===== src/rtl/regs_fifo_arb_ctrl_pkg.sv =====
// Shared constants and types for the two-requester frame FIFO controller.
package regs_fifo_arb_ctrl_pkg;

   localparam int ADDR_DEF   = 12;
   localparam int WORDS_DEF  = 4096;
   localparam int W_SIZE_DEF = 36;
   localparam int EOP_BIT    = W_SIZE_DEF - 1;
   localparam int DELAYTIME  = 1;

   typedef enum logic [1:0] {
      IDLE = 2'd0,
      OWN0 = 2'd1,
      OWN1 = 2'd2
   } arb_state_e;

   function automatic arb_state_e own_state(input logic sel);
      return sel ? OWN1 : OWN0;
   endfunction

endpackage


===== src/rtl/regs_fifo_arb_ctrl_rr_frame_arb.sv =====
// Frame-granular round-robin arbiter: once a requester starts a frame it keeps
// the grant until its EOP word is accepted.
//   state | meaning
//   IDLE  | no frame open; grant decided combinationally from valids/last_grant
//   OWN0  | requester 0 has an open frame, requester 1 held off
//   OWN1  | requester 1 has an open frame, requester 0 held off
module rr_frame_arb
   import regs_fifo_arb_ctrl_pkg::*;
(
   input  logic       arb_clk,
   input  logic       arb_rst_n,
   input  logic [1:0] valid_i,
   input  logic [1:0] eop_i,
   input  logic       full_i,
   output logic [1:0] ready_o,
   output logic       sel_o
);

   arb_state_e state_q, state_d;
   logic       last_grant_q, last_grant_d;
   logic       accept;

   assign accept = |(valid_i & ready_o);

   always_ff @(posedge arb_clk or negedge arb_rst_n) begin
      if (!arb_rst_n) begin
         state_q      <= IDLE;
         last_grant_q <= 1'b1;
      end else begin
         state_q      <= state_d;
         last_grant_q <= last_grant_d;
      end
   end

   always_comb begin
      state_d      = state_q;
      last_grant_d = last_grant_q;
      case (state_q)
         IDLE: begin
            if (accept) begin
               if (eop_i[sel_o]) last_grant_d = sel_o;
               else              state_d      = own_state(sel_o);
            end
         end
         OWN0, OWN1: begin
            if (accept && eop_i[sel_o]) begin
               state_d      = IDLE;
               last_grant_d = sel_o;
            end
         end
         default: state_d = IDLE;
      endcase
   end

   // In IDLE a lone valid requester wins; a tie goes to whoever did not finish last.
   always_comb begin
      sel_o   = 1'b0;
      ready_o = 2'b00;
      case (state_q)
         IDLE: begin
            if (valid_i[0] && valid_i[1]) sel_o = ~last_grant_q;
            else                          sel_o = valid_i[1];
            ready_o = {sel_o, ~sel_o} & valid_i & {2{~full_i}};
         end
         OWN0: begin
            sel_o   = 1'b0;
            ready_o = {1'b0, ~full_i};
         end
         OWN1: begin
            sel_o   = 1'b1;
            ready_o = {~full_i, 1'b0};
         end
         default: begin
            sel_o   = 1'b0;
            ready_o = 2'b00;
         end
      endcase
   end

endmodule


===== src/rtl/regs_fifo_arb_ctrl.sv =====
// Frame FIFO controller over a shared single-clock register memory with a
// registered read port; two requesters, one consumer.
module regs_fifo_arb_ctrl
   import regs_fifo_arb_ctrl_pkg::*;
#(
   parameter int ADDR   = ADDR_DEF,
   parameter int WORDS  = WORDS_DEF,
   parameter int W_SIZE = W_SIZE_DEF
) (
   input  logic              arb_clk,
   input  logic              arb_rst_n,
   input  logic              req0_valid,
   input  logic [W_SIZE-1:0] req0_data,
   output logic              req0_ready,
   input  logic              req1_valid,
   input  logic [W_SIZE-1:0] req1_data,
   output logic              req1_ready,
   output logic              rd_valid,
   output logic [W_SIZE-1:0] rd_data,
   input  logic              rd_ready,
   output logic              mem_wen,
   output logic [ADDR-1:0]   mem_waddr,
   output logic [W_SIZE-1:0] mem_wdata,
   output logic [ADDR-1:0]   mem_raddr,
   input  logic [W_SIZE-1:0] mem_rdata,
   output logic [ADDR:0]     fifo_count,
   output logic              fifo_full,
   output logic              fifo_empty
);

   localparam int            EOP      = W_SIZE - 1;
   localparam logic [ADDR:0] FULL_CNT = (ADDR + 1)'(WORDS);

   logic [ADDR-1:0] wr_ptr_q, wr_ptr_d;
   logic [ADDR-1:0] rd_ptr_q, rd_ptr_d;
   logic [ADDR:0]   count_q, count_d;
   logic [ADDR:0]   vis_cnt_q, vis_cnt_d;
   logic            write_lag_q, rdreg_lag_q;
   logic [1:0]      ready;
   logic            sel;
   logic            push, pop;

   rr_frame_arb u_arb (
      .arb_clk   (arb_clk),
      .arb_rst_n (arb_rst_n),
      .valid_i   ({req1_valid, req0_valid}),
      .eop_i     ({req1_data[EOP], req0_data[EOP]}),
      .full_i    (fifo_full),
      .ready_o   (ready),
      .sel_o     (sel)
   );

   assign req0_ready = ready[0];
   assign req1_ready = ready[1];

   assign push = |({req1_valid, req0_valid} & ready);
   assign pop  = rd_valid & rd_ready;

   assign mem_wen   = push;
   assign mem_waddr = wr_ptr_q;
   assign mem_wdata = push ? (sel ? req1_data : req0_data) : '0;

   // Look ahead so the read register already holds the next word after a pop.
   assign mem_raddr = pop ? rd_ptr_q + 1'b1 : rd_ptr_q;

   assign rd_data    = mem_rdata;
   assign rd_valid   = (vis_cnt_q != '0);
   assign fifo_count = count_q;
   assign fifo_full  = (count_q == FULL_CNT);
   assign fifo_empty = (count_q == '0);

   always_comb begin
      wr_ptr_d = push ? wr_ptr_q + 1'b1 : wr_ptr_q;
      rd_ptr_d = pop  ? rd_ptr_q + 1'b1 : rd_ptr_q;
      count_d  = count_q;
      case ({push, pop})
         2'b10:   count_d = count_q + 1'b1;
         2'b01:   count_d = count_q - 1'b1;
         default: count_d = count_q;
      endcase
   end

   // A word becomes poppable two edges after its write: one for write_lag,
   // one for the memory's read register to pick it up.
   always_comb begin
      vis_cnt_d = vis_cnt_q + {{ADDR{1'b0}}, rdreg_lag_q} - {{ADDR{1'b0}}, pop};
   end

   always_ff @(posedge arb_clk or negedge arb_rst_n) begin
      if (!arb_rst_n) begin
         wr_ptr_q    <= '0;
         rd_ptr_q    <= '0;
         count_q     <= '0;
         vis_cnt_q   <= '0;
         write_lag_q <= 1'b0;
         rdreg_lag_q <= 1'b0;
      end else begin
         wr_ptr_q    <= wr_ptr_d;
         rd_ptr_q    <= rd_ptr_d;
         count_q     <= count_d;
         vis_cnt_q   <= vis_cnt_d;
         write_lag_q <= push;
         rdreg_lag_q <= write_lag_q;
      end
   end

   a_no_push_full: assert property (@(posedge arb_clk) disable iff (!arb_rst_n)
      !(push && fifo_full));
   a_no_pop_empty: assert property (@(posedge arb_clk) disable iff (!arb_rst_n)
      !(pop && fifo_empty));
   a_one_ready: assert property (@(posedge arb_clk) disable iff (!arb_rst_n)
      !(ready[0] && ready[1]));
   a_vis_le_count: assert property (@(posedge arb_clk) disable iff (!arb_rst_n)
      vis_cnt_q <= count_q);

endmodule


===== config.mk =====
export PLATFORM = ihp-sg13g2
export DESIGN_NAME = regs_fifo_arb_ctrl
export DESIGN_NICKNAME = d
export VERILOG_FILES = /design/src/rtl/regs_fifo_arb_ctrl_pkg.sv /design/src/rtl/regs_fifo_arb_ctrl_rr_frame_arb.sv /design/src/rtl/regs_fifo_arb_ctrl.sv
export SDC_FILE = /design/constraint.sdc
export NUM_CORES = 1
export LEC_CHECK = 0
export ABC_AREA = 1
export ABC_CLOCK_PERIOD_IN_PS = 2200
export BUFFER_PORTS_ARGS = -buffer_cell sg13g2_buf_2
export CORE_AREA = 25 25 156 159
export CTS_CLUSTER_SIZE = 6
export DETAILED_ROUTE_END_ITERATION = 10
export DIE_AREA = 0 0 181 184
export PLACE_DENSITY = 0.8
export SKIP_CTS_REPAIR_TIMING = 1
export SLEW_MARGIN = 30
export SYNTH_ARGS = -nofsm -noshare
export SYNTH_HDL_FRONTEND = slang
export SYNTH_HIERARCHICAL = 1
export SYNTH_SLANG_ARGS = --single-unit

===== constraint.sdc =====
create_clock -name arb_clk -period 2.2 [get_ports arb_clk]
set_clock_uncertainty 0.1 [all_clocks]
set_input_delay 0 -clock arb_clk [delete_from_list [all_inputs] [get_ports arb_clk]]
set_output_delay 0 -clock arb_clk [all_outputs]
set_load 0.1 [all_outputs]

==> results.md, run 1 <==
- Failing checks: negative hold slack, negative setup slack
- Seq pwr share: 30.0%
- Compound-gate portion of the synthesized area: 8.374%
- Mapped cell area: 7432 um^2
- # setup viols final: 8
- Endpoints failing hold: 1
- Dpl hpwl: roughly 16 mm
- Final WL: ~24 mm
- Syn Nets: 683
- WHS: -0.004139 ns
- WS Path Type: reg -> reg
- Setup crit end kind: flip-flop
- Power, Total: 7.363 mW
- P_leak: 529.6 nW
- Starting DRT DRC Count: 326
- Gr ovfl total: 0
- Pins Over Slew Limit: 0
- H-Tree Depth: 3
- CTS tree: built
- Drt pass-1 iters: 4
- Gr usage total: 7.505%
- Initial antenna violation count: 0
- Max Fclk: 0.3994 GHz
- Worst-Margin Slew: 0.4651 ns
- Metal4 Routed Length: 1.130 mm
- RSZ-0062 raised after global routing: true
- Nets: about 900
- CTS Buffer Depth: 2
- Share of layout cells above drive strength 1: approximately a third
- Clk pwr share: under 10%
- Simple-gate area share of the yosys netlist: 30.00%
- Starting Density: 43.03%
- Max-fanout violation count: 0
- Area Overhead vs Synth: 36.18%
- Hold WC Path Type: in -> reg
- Final worst-path cycle share: 113.8%
- Largest net degree at the start of global routing: 9
- Synthesized flop and latch total: 55
- Placement-stage cell area: 8887 um^2
- WL/cell: 29.14 um
- Core Area: 17270 um^2
- I/O pin count: 228
- Mux cell area share after synthesis: 0%
- Post-layout minimum cycle time: 2.504 ns
- TritonCTS Sinks: between 50 and 60
- Sw Share: 51.15%
- Max FO, Critical Path: 2
- Post-route DRC: 0
- Metal2 Wirelength: 11.52 mm
- Share of the yosys chip area belonging to registers: 36.25%
- Tap Count: 0
- Number of distinct library cells after synthesis: 29
- Worst setup margin: -0.3038 ns
- XOR/XNOR share of the synthesized area: 12.30%
- Worst slew margin: between 80% and 90%
- Pwr/cell area: 727.5 nW/um^2
- Main combinational cell family by area after synthesis: simple AND/OR/NAND/NOR gates
- Hold Path Depth: 5
- CP max stage cell: dfrbpq_2
- Combinational fraction of design power: 64.5%
- Post-route setup TNS: -0.9880 ns
- Row cnt: 35
- Internal: 3.597 mW
- Inserted Diodes: 0
- Vias per Instance: 5.481
- DRT antenna net count: 0
- Maximum VDD drop: 0.01537 V
- Commonest non-fill, non-tap cell in the layout: buf_2
- Critical Path AT: 2.51 ns
- Synthesis Warnings: 4
- Post-synth top area share: around 36%
- Vias in the first global route: between 4000 and 5000
- Crit path launch type: flip-flop
- Die width: roughly 180 um
- Metal3 WL: 11.22 mm
- Most frequent cells in the layout: 155 x buf_2, 87 x buf_1, 56 x nand2_1
- First-pass GRT wire length: 28.65 mm
- Outcome: finished with violations
- R2R cell count: 30
- Clk Tree Root Cell: buf_4
- Mean post-synth cell area: 13.04 um^2
- Required time at the worst-slack endpoint: around 2.2 ns
- Most used cell, CP: buf_1
- Top cells by area, synth: dfrbpq_1 36%, xnor2_1 8.6%, nand2_1 6.4%, a21oi_1 5.6%, inv_1 5.6%
- Syn Inst Count: 570
- Vias after detailed routing: 4489
- Design Area, Final: 10120 um^2
- Die Y: 184 um
- Die ar.: 33300 um^2
- Yosys top cell by area: dfrbpq_1
- Max-cap violations: 0
- Gpl congestion: 0.6419
- Critical Path Max Stage Delay: approximately 0.20 ns
- I/O Buffers: 155
- Layout Utilization: 58.59%
- Clock-pin slew on the worst setup and hold paths: 0.06 ns
- Clock Latency Late Sink: 0.23 ns
- TritonCTS buffer count: 9
- Net load switching power: 3.766 mW
registers in the layout, summed over array words and instances (netlist names):
register	flops
fifo_count	13
vis_cnt_q	13
mem_waddr	12
rd_ptr_q	12
u_arb/state_q	2
rdreg_lag_q	1
u_arb/last_grant_q	1
write_lag_q	1
Yosys cell counts (all sizes together):
library cell and count:
and2 1, nor2b 50, buf 54, nor2 32
a21o 1, nand3b 5, nor4 4, nand2b 42
nor3 3, o21ai 18, nand3 25, dfrbpq 55
xnor2 44, nand4 5, xor2 19, and4 1
inv 79, nand2 84, a21oi 48
path summary, 6_finish.rpt:
kind | from | end | slack, ns
min in group asynchronous | arb_rst_n | rdreg_lag_q | 0.26
worst max register to register | fifo_count[10] | fifo_count[11] | -0.30
worst max-delay path | fifo_count[10] | fifo_count[11] | -0.30
worst min register to register | write_lag_q | rdreg_lag_q | 0.09
max in group asynchronous | arb_rst_n | mem_waddr[6] | 1.07
worst min-delay path | req0_data[35] | u_arb/state_q[0] | -0.004
critical path, delay by kind of cell (launching register included):
kind	cells	cell delay, ns
buf+inv	24	1.76
flops	1	0.20
simple gates	4	0.19
xor+xnor	1	0.08
compound gates	1	0.05
cell type report:
| class | count | area, um^2 |
|---|---|---|
| multi-input cells | 382 | 3845 |
| flip-flops and latches | 55 | 2732 |
| inverters | 79 | 500.8 |
| fillers | 909 | 7152 |
| clock inverters | 1 | 5.443 |
| repair buffers | 287 | 2863 |
| clock buffers | 15 | 174.2 |
cell families (layout without fill, tap and decap cells):
kind of cell,count (synthesis),count (layout)
buffers and inverters,133,382
XOR/XNOR,63,63
AND/OR/NAND/NOR,252,252
AO/OA/AOI/OAI,67,67
flip-flops,55,55
metal layers:
| metal | vias to the layer above | track usage [%] | part of all wire, % |
|---|---|---|---|
| Metal5 | - | 0 | 0 |
| Metal4 | 0 | 0.2568 | 4.7 |
| Metal3 | 183 | 13.63 | 47 |
| Metal2 | 2046 | 16.42 | 48 |
| Metal1 | 2260 | - | - |
per-stage QoR:
step	setup WS [ns]	std cells	hold WS [ns]
2_1_floorplan	-0.6903	570	-0.002992
3_3_place_gp	0.06704	728	-0.09958
3_5_place_dp	-0.02807	728	-0.09958
4_1_cts	-0.1708	744	-0.09958
5_1_grt	-0.4474	819	0.002300
6_report	-0.3038	819	-0.004139
power by group through the flow:
stage | sequential [mW] | combinational [mW] | clock (mW)
after CTS | 2.20 | 4.27 | 0.416
after floorplan | 2.79 | 2.95 | 0
after global placement | 2.20 | 4.16 | 0
after global routing | 2.24 | 5.05 | 0.455
after detailed placement | 2.22 | 4.25 | 0
final | 2.21 | 4.75 | 0.403
(Power assumes the default switching activity.)
==> run 2: changes to the inputs <==
--- a/config.mk
+++ b/config.mk
@@ -14,6 +14,7 @@
 export DIE_AREA = 0 0 181 184
 export PLACE_DENSITY = 0.8
 export SKIP_CTS_REPAIR_TIMING = 1
+export SKIP_LAST_GASP = 1
 export SLEW_MARGIN = 30
 export SYNTH_ARGS = -nofsm -noshare
 export SYNTH_HDL_FRONTEND = slang
==> results.md, run 2 (synthesis results as in run 1) <==
- Worst-Margin Slew: 0.4778 ns (was 0.4651 ns)
- Outcome: finished with violations (unchanged)
- Most used cell, CP: buf_1 (unchanged)
- Core Area: 17270 um^2 (unchanged)
- Max-cap violations: 0 (unchanged)
- Inserted Diodes: 0 (unchanged)
- Largest net degree at the start of global routing: 9 (unchanged)
- CTS tree: built (unchanged)
- CTS Buffer Depth: 2 (unchanged)
- WS Path Type: reg -> reg (unchanged)
- # setup viols final: 7 (was 8)
- DRT antenna net count: 0 (unchanged)
- Initial antenna violation count: 0 (unchanged)
- Max Fclk: 0.3983 GHz (was 0.3994 GHz)
- Metal4 Routed Length: 1.293 mm (was 1.130 mm)
- Failing checks: negative setup slack (was negative hold slack, negative setup slack)
- Critical Path AT: 2.52 ns (was 2.51 ns)
- Post-route DRC: 0 (unchanged)
- Critical path depth: 29 (was 30)
- Die Y: 184 um (unchanged)
- Die ar.: 33300 um^2 (unchanged)
- Gr usage total: 7.505% (unchanged)
- I/O Buffers: 155 (unchanged)
- Metal3 WL: 11.14 mm (was 11.22 mm)
- Hold WC Path Type: in -> reg (unchanged)
- Dpl hpwl: 16.26 mm (unchanged)
- Final WL: 23.82 mm (was 23.86 mm)
- Max-fanout violation count: 0 (unchanged)
- H-Tree Depth: 3 (unchanged)
- Gpl congestion: 0.6419 (unchanged)
- Pins Over Slew Limit: 0 (unchanged)
- Placement-stage cell area: 8887 um^2 (unchanged)
- Clock-pin slew on the worst setup and hold paths: 0.05 ns (was 0.06 ns)
- Post-route setup TNS: -0.9322 ns (was -0.9880 ns)
- Crit path launch type: flip-flop (unchanged)
- Vias after detailed routing: 4521 (was 4489)
- Metal2 Wirelength: 11.35 mm (was 11.52 mm)
- CP max stage cell: dfrbpq_2 (unchanged)
- Required time at the worst-slack endpoint: 2.21 ns (about the same)
- Nets: 927 (unchanged)
- Area Overhead vs Synth: 35.84% (was 36.18%)
- Critical Path Max Stage Delay: 0.21 ns (was 0.20 ns)
- Crit path max-delay family: buffers and inverters (unchanged)
- TritonCTS Sinks: 55 (unchanged)
- Worst setup margin: -0.3105 ns (was -0.3038 ns)
- Clock Latency Late Sink: 0.23 ns (about the same)
- Worst slew margin: 80.94% (was 81.45%)
- Endpoints failing hold: 0 (was 1)
- Commonest non-fill, non-tap cell in the layout: buf_2 (unchanged)
- Design Area, Final: 10100 um^2 (was 10120 um^2)
- Starting DRT DRC Count: 328 (was 326)
- I/O pin count: 228 (unchanged)
- R2R cell count: 29 (was 30)
- Die width: 181 um (unchanged)
- Tap Count: 0 (unchanged)
- RSZ-0062 raised after global routing: true (unchanged)
- Most frequent cells in the layout: 155 x buf_2, 88 x buf_1, 56 x nand2_1 (was 155 x buf_2, 87 x buf_1, 56 x nand2_1)
- Max FO, Critical Path: 2 (unchanged)
- TritonCTS buffer count: 9 (unchanged)
- Final worst-path cycle share: 114.1% (was 113.8%)
- Hold Path Depth: 5 (unchanged)
- Clk Tree Root Cell: buf_4 (unchanged)
- Maximum VDD drop: 0.01147 V (was 0.01537 V)
- Vias in the first global route: 4163 (unchanged)
- Post-layout minimum cycle time: 2.511 ns (was 2.504 ns)
- First-pass GRT wire length: 28.65 mm (unchanged)
- Setup crit end kind: flip-flop (unchanged)
- Drt pass-1 iters: 5 (was 4)
- Pwr/cell area: 727.1 nW/um^2 (was 727.5 nW/um^2)
- Starting Density: 43.03% (unchanged)
- Vias per Instance: 5.520 (was 5.481)
- Row cnt: 35 (unchanged)
- P_leak: 527.8 nW (was 529.6 nW)
- Share of layout cells above drive strength 1: 33.82% (was 33.94%)
- Gr ovfl total: 0 (unchanged)
- CP bufs+invs: 23 (was 24)
- WL/cell: 29.08 um (was 29.14 um)
- Top Layer Used: Metal5 (was Metal4)
==> run 2: layout make-up <==
type,count,area [um^2]
Fill cell,920,7178
Multi-Input combinational cell,382,3845
Timing Repair Buffer,287,2838
Sequential cell,55,2732
Inverter,79,500.8
Clock buffer,15,174.2
Clock inverter,1,5.443
==> run 2: tightest hold or removal path: cells and delay by family <==
kind / cells / cell delay [ns]
AND/OR/NAND/NOR: 4 / 0.24
buffers and inverters: 1 / 0.06
==> run 2: per-stage QoR <==
step | cells | hold slack, ns | util, % | worst slack [ns] | power (mW)
global route | 819 | 0.005266 | 58.45 | -0.4780 | 7.729
finish | 819 | 0.003530 | 58.45 | -0.3105 | 7.341
floorplan | 570 | -0.002992 | - | -0.6903 | 5.742
global placement | 728 | -0.09958 | 51.45 | 0.06704 | 6.356
detailed placement | 728 | -0.09958 | 51.45 | -0.02807 | 6.469
CTS | 744 | -0.09958 | 52.49 | -0.1708 | 6.883
==> run 2: final timing paths <==
check / startpoint / end / slack (ns)
setup reg to reg: fifo_count[9] / fifo_count[11] / -0.31
max in group asynchronous: arb_rst_n / mem_waddr[6] / 1.06
hold reg to reg: write_lag_q / rdreg_lag_q / 0.09
setup / recovery: fifo_count[9] / fifo_count[11] / -0.31
hold / removal: req0_data[35] / u_arb/state_q[0] / 0.004
min in group asynchronous: arb_rst_n / rdreg_lag_q / 0.27
==> run 2: per-layer routing <==
| layer | vias to the layer above | track usage (%) |
|---|---|---|
| Metal1 | 2265 | - |
| Metal2 | 2042 | 16.42 |
| Metal3 | 210 | 13.63 |
| Metal4 | 4 | 0.2568 |
| Metal5 | - | 0 |
==> run 2: report_power, final <==
group / total [mW] / switching (mW) / internal [mW]
combinational: 4.73 / 3.31 / 1.41
sequential: 2.21 / 0.227 / 1.98
clock: 0.401 / 0.217 / 0.183
==> run 3: changes to the inputs <==
--- a/config.mk
+++ b/config.mk
@@ -12,7 +12,7 @@
 export CTS_CLUSTER_SIZE = 6
 export DETAILED_ROUTE_END_ITERATION = 10
 export DIE_AREA = 0 0 181 184
-export PLACE_DENSITY = 0.8
+export PLACE_DENSITY = 0.84
 export SKIP_CTS_REPAIR_TIMING = 1
 export SKIP_LAST_GASP = 1
 export SLEW_MARGIN = 30
==> results.md, run 3 (synthesis results as in run 1) <==
- Worst-path cell chain: inv_4 -> nand2b_1 -> nor3_2 -> nand3b_1 -> nor2_2 -> buf_2 -> nor2_2 -> inv_2 -> o21ai_1 -> inv_2 -> nand3_1 -> buf_2 -> nor2_2 -> a21oi_2 -> nor2_2 -> nand2_2 -> nand2_2 -> nand3_1 -> o21ai_1 -> nand3_1 -> nand2_2 -> xnor2_1
- Die Y: 184 um (unchanged)
- Critical Path AT: 2.26 ns (was 2.52 ns)
- Die width: 181 um (unchanged)
- Dpl hpwl: 15.65 mm (was 16.26 mm)
- Post-Place Cells: 735 (was 728)
- Initial antenna violation count: 0 (unchanged)
- RSZ-0062 raised after global routing: true (unchanged)
- Crit path max-delay family: simple AND/OR/NAND/NOR gates (was buffers and inverters)
- Post-layout minimum cycle time: 2.248 ns (was 2.511 ns)
- Worst-Margin Slew: 0.4714 ns (was 0.4778 ns)
- Hold WC Path Type: in -> reg (unchanged)
- Design Area, Final: 9972 um^2 (was 10100 um^2)
- DRT antenna net count: 0 (unchanged)
- Most frequent cells in the layout: 155 x buf_2, 77 x buf_1, 56 x nand2_1 (was 155 x buf_2, 88 x buf_1, 56 x nand2_1)
- Max-fanout violation count: 0 (unchanged)
- CP max stage cell: dfrbpq_2 (unchanged)
- Drt pass-1 iters: 4 (was 5)
- Pre-CTS setup slack: -0.04363 ns (was -0.02807 ns)
- Pins Over Slew Limit: 0 (unchanged)
- # setup viols final: 8 (was 7)
- I/O pin count: 228 (unchanged)
- Metal2 Wirelength: 10.78 mm (was 11.35 mm)
- Maximum VDD drop: 0.007760 V (was 0.01147 V)
- Endpoints failing hold: 0 (unchanged)
- TritonCTS buffer count: 9 (unchanged)
- Gr ovfl total: 0 (unchanged)
- Nets: 914 (was 927)
- H-Tree Depth: 3 (unchanged)
- Clock-pin slew on the worst setup and hold paths: 0.05 ns (about the same)
- WL/cell: 27.75 um (was 29.08 um)
- Metal3 WL: 11.01 mm (was 11.14 mm)
- Final worst-path cycle share: 102.2% (was 114.1%)
- TritonCTS Sinks: 55 (unchanged)
- Core Area: 17270 um^2 (unchanged)
- Gr usage total: 7.303% (was 7.505%)
- P_leak: 532.6 nW (was 527.8 nW)
- Most used cell, CP: nor2_2 (was buf_1)
- Layout Utilization: 57.73% (was 58.45%)
- Seq pwr share: 30.6% (was 30.1%)
- Max Fclk: 0.4447 GHz (was 0.3983 GHz)
- Vias in the first global route: 4128 (was 4163)
- Vias after detailed routing: 4277 (was 4521)
- Combinational fraction of design power: 63.8% (was 64.4%)
- Clk Tree Root Cell: buf_4 (unchanged)
- Clock Latency Late Sink: 0.23 ns (about the same)
- Final WL: 22.37 mm (was 23.82 mm)
- CTS Buffer Depth: 2 (unchanged)
- Pwr/cell area: 720.5 nW/um^2 (was 727.1 nW/um^2)
- Area Overhead vs Synth: 34.18% (was 35.84%)
- Largest net degree at the start of global routing: 9 (unchanged)
- Die ar.: 33300 um^2 (unchanged)
- Vias per Instance: 5.306 (was 5.520)
- I/O Buffers: 155 (unchanged)
- Internal: 3.509 mW (was 3.581 mW)
- Gpl congestion: 0.6510 (was 0.6419)
- CTS tree: built (unchanged)
- Crit path launch type: flip-flop (unchanged)
- Post-route setup TNS: -0.1892 ns (was -0.9322 ns)
- Starting DRT DRC Count: 185 (was 328)
- Metal4 Routed Length: 570 um (was 1.293 mm)
- Starting Density: 43.03% (unchanged)
- Required time at the worst-slack endpoint: 2.21 ns (about the same)
- Placement-stage cell area: 8916 um^2 (was 8887 um^2)
- Final std cells w/o fill: 806 (was 819)
- Power, Total: 7.185 mW (was 7.341 mW)
- Critical Path Max Stage Delay: 0.20 ns (was 0.21 ns)
- Row cnt: 35 (unchanged)
- Flop2flop setup slack: -0.05 ns (was -0.31 ns)
- Commonest non-fill, non-tap cell in the layout: buf_2 (unchanged)
- Setup crit end kind: flip-flop (unchanged)
- Failing checks: negative setup slack (unchanged)
- CP bufs+invs: 5 (was 23)
- First-pass GRT wire length: 27.71 mm (was 28.65 mm)
- Tap Count: 0 (unchanged)
- Share of layout cells above drive strength 1: 33.87% (was 33.82%)
- Clk pwr share: 5.6% (was 5.5%)
- Outcome: finished with violations (unchanged)
- Net load switching power: 3.676 mW (was 3.759 mW)
- Worst slew margin: 81.20% (was 80.94%)
- Max FO, Critical Path: 3 (was 2)
- Worst setup margin: -0.04846 ns (was -0.3105 ns)
- Inserted Diodes: 0 (unchanged)
- Post-route DRC: 0 (unchanged)
- WHS: 0.03113 ns (was 0.003530 ns)
- Sw Share: 51.16% (was 51.21%)
- WS Path Type: reg -> reg (unchanged)
- Max-cap violations: 0 (unchanged)
[run 3: cell type report]
cell class                      instances  area, um^2
Clock buffer                           15       174.2
Clock inverter                          1       5.443
Fill cell                             937        7301
Inverter                               79       504.4
Multi-Input combinational cell        382        3843
Sequential cell                        55        2734
Timing Repair Buffer                  274        2711
[run 3: worst reg2reg max path, stage delays in order, from the launching register on]
cell	delay (ns)
dfrbpq_2	0.20
inv_4	0.03
nand2b_1	0.08
nor3_2	0.12
nand3b_1	0.14
nor2_2	0.10
buf_2	0.10
nor2_2	0.04
inv_2	0.03
o21ai_1	0.08
inv_2	0.04
nand3_1	0.13
buf_2	0.12
nor2_2	0.07
a21oi_2	0.05
nor2_2	0.07
nand2_2	0.05
nand2_2	0.04
nand3_1	0.09
o21ai_1	0.18
nand3_1	0.13
nand2_2	0.06
xnor2_1	0.08
[run 3: worst paths after layout]
check                           depth (start not counted)           start                  to
worst max-delay path                                   22  fifo_count[10]      fifo_count[12]
min in group asynchronous                               2       arb_rst_n        vis_cnt_q[6]
worst min register to register                          0     write_lag_q         rdreg_lag_q
worst min-delay path                                    5      req0_valid  u_arb/last_grant_q
max in group asynchronous                               4       arb_rst_n        vis_cnt_q[0]
worst max register to register                         22  fifo_count[10]      fifo_count[12]
[run 3: routing by layer]
layer	up-vias	share of wire (%)	GRT usage (%)
Metal2	1936	48	15.50
Metal4	0	2.5	0.1487
Metal1	2236	-	-
Metal5	-	0	0
Metal3	105	49	13.70
[run 3: power by group through the flow]
stage	combinational, mW	sequential [mW]	clock (mW)
6_report	4.58	2.20	0.402
4_1_cts	4.28	2.19	0.414
5_1_grt	4.89	2.24	0.449
3_5_place_dp	4.25	2.21	0
2_1_floorplan	2.95	2.79	0
3_3_place_gp	4.20	2.19	0
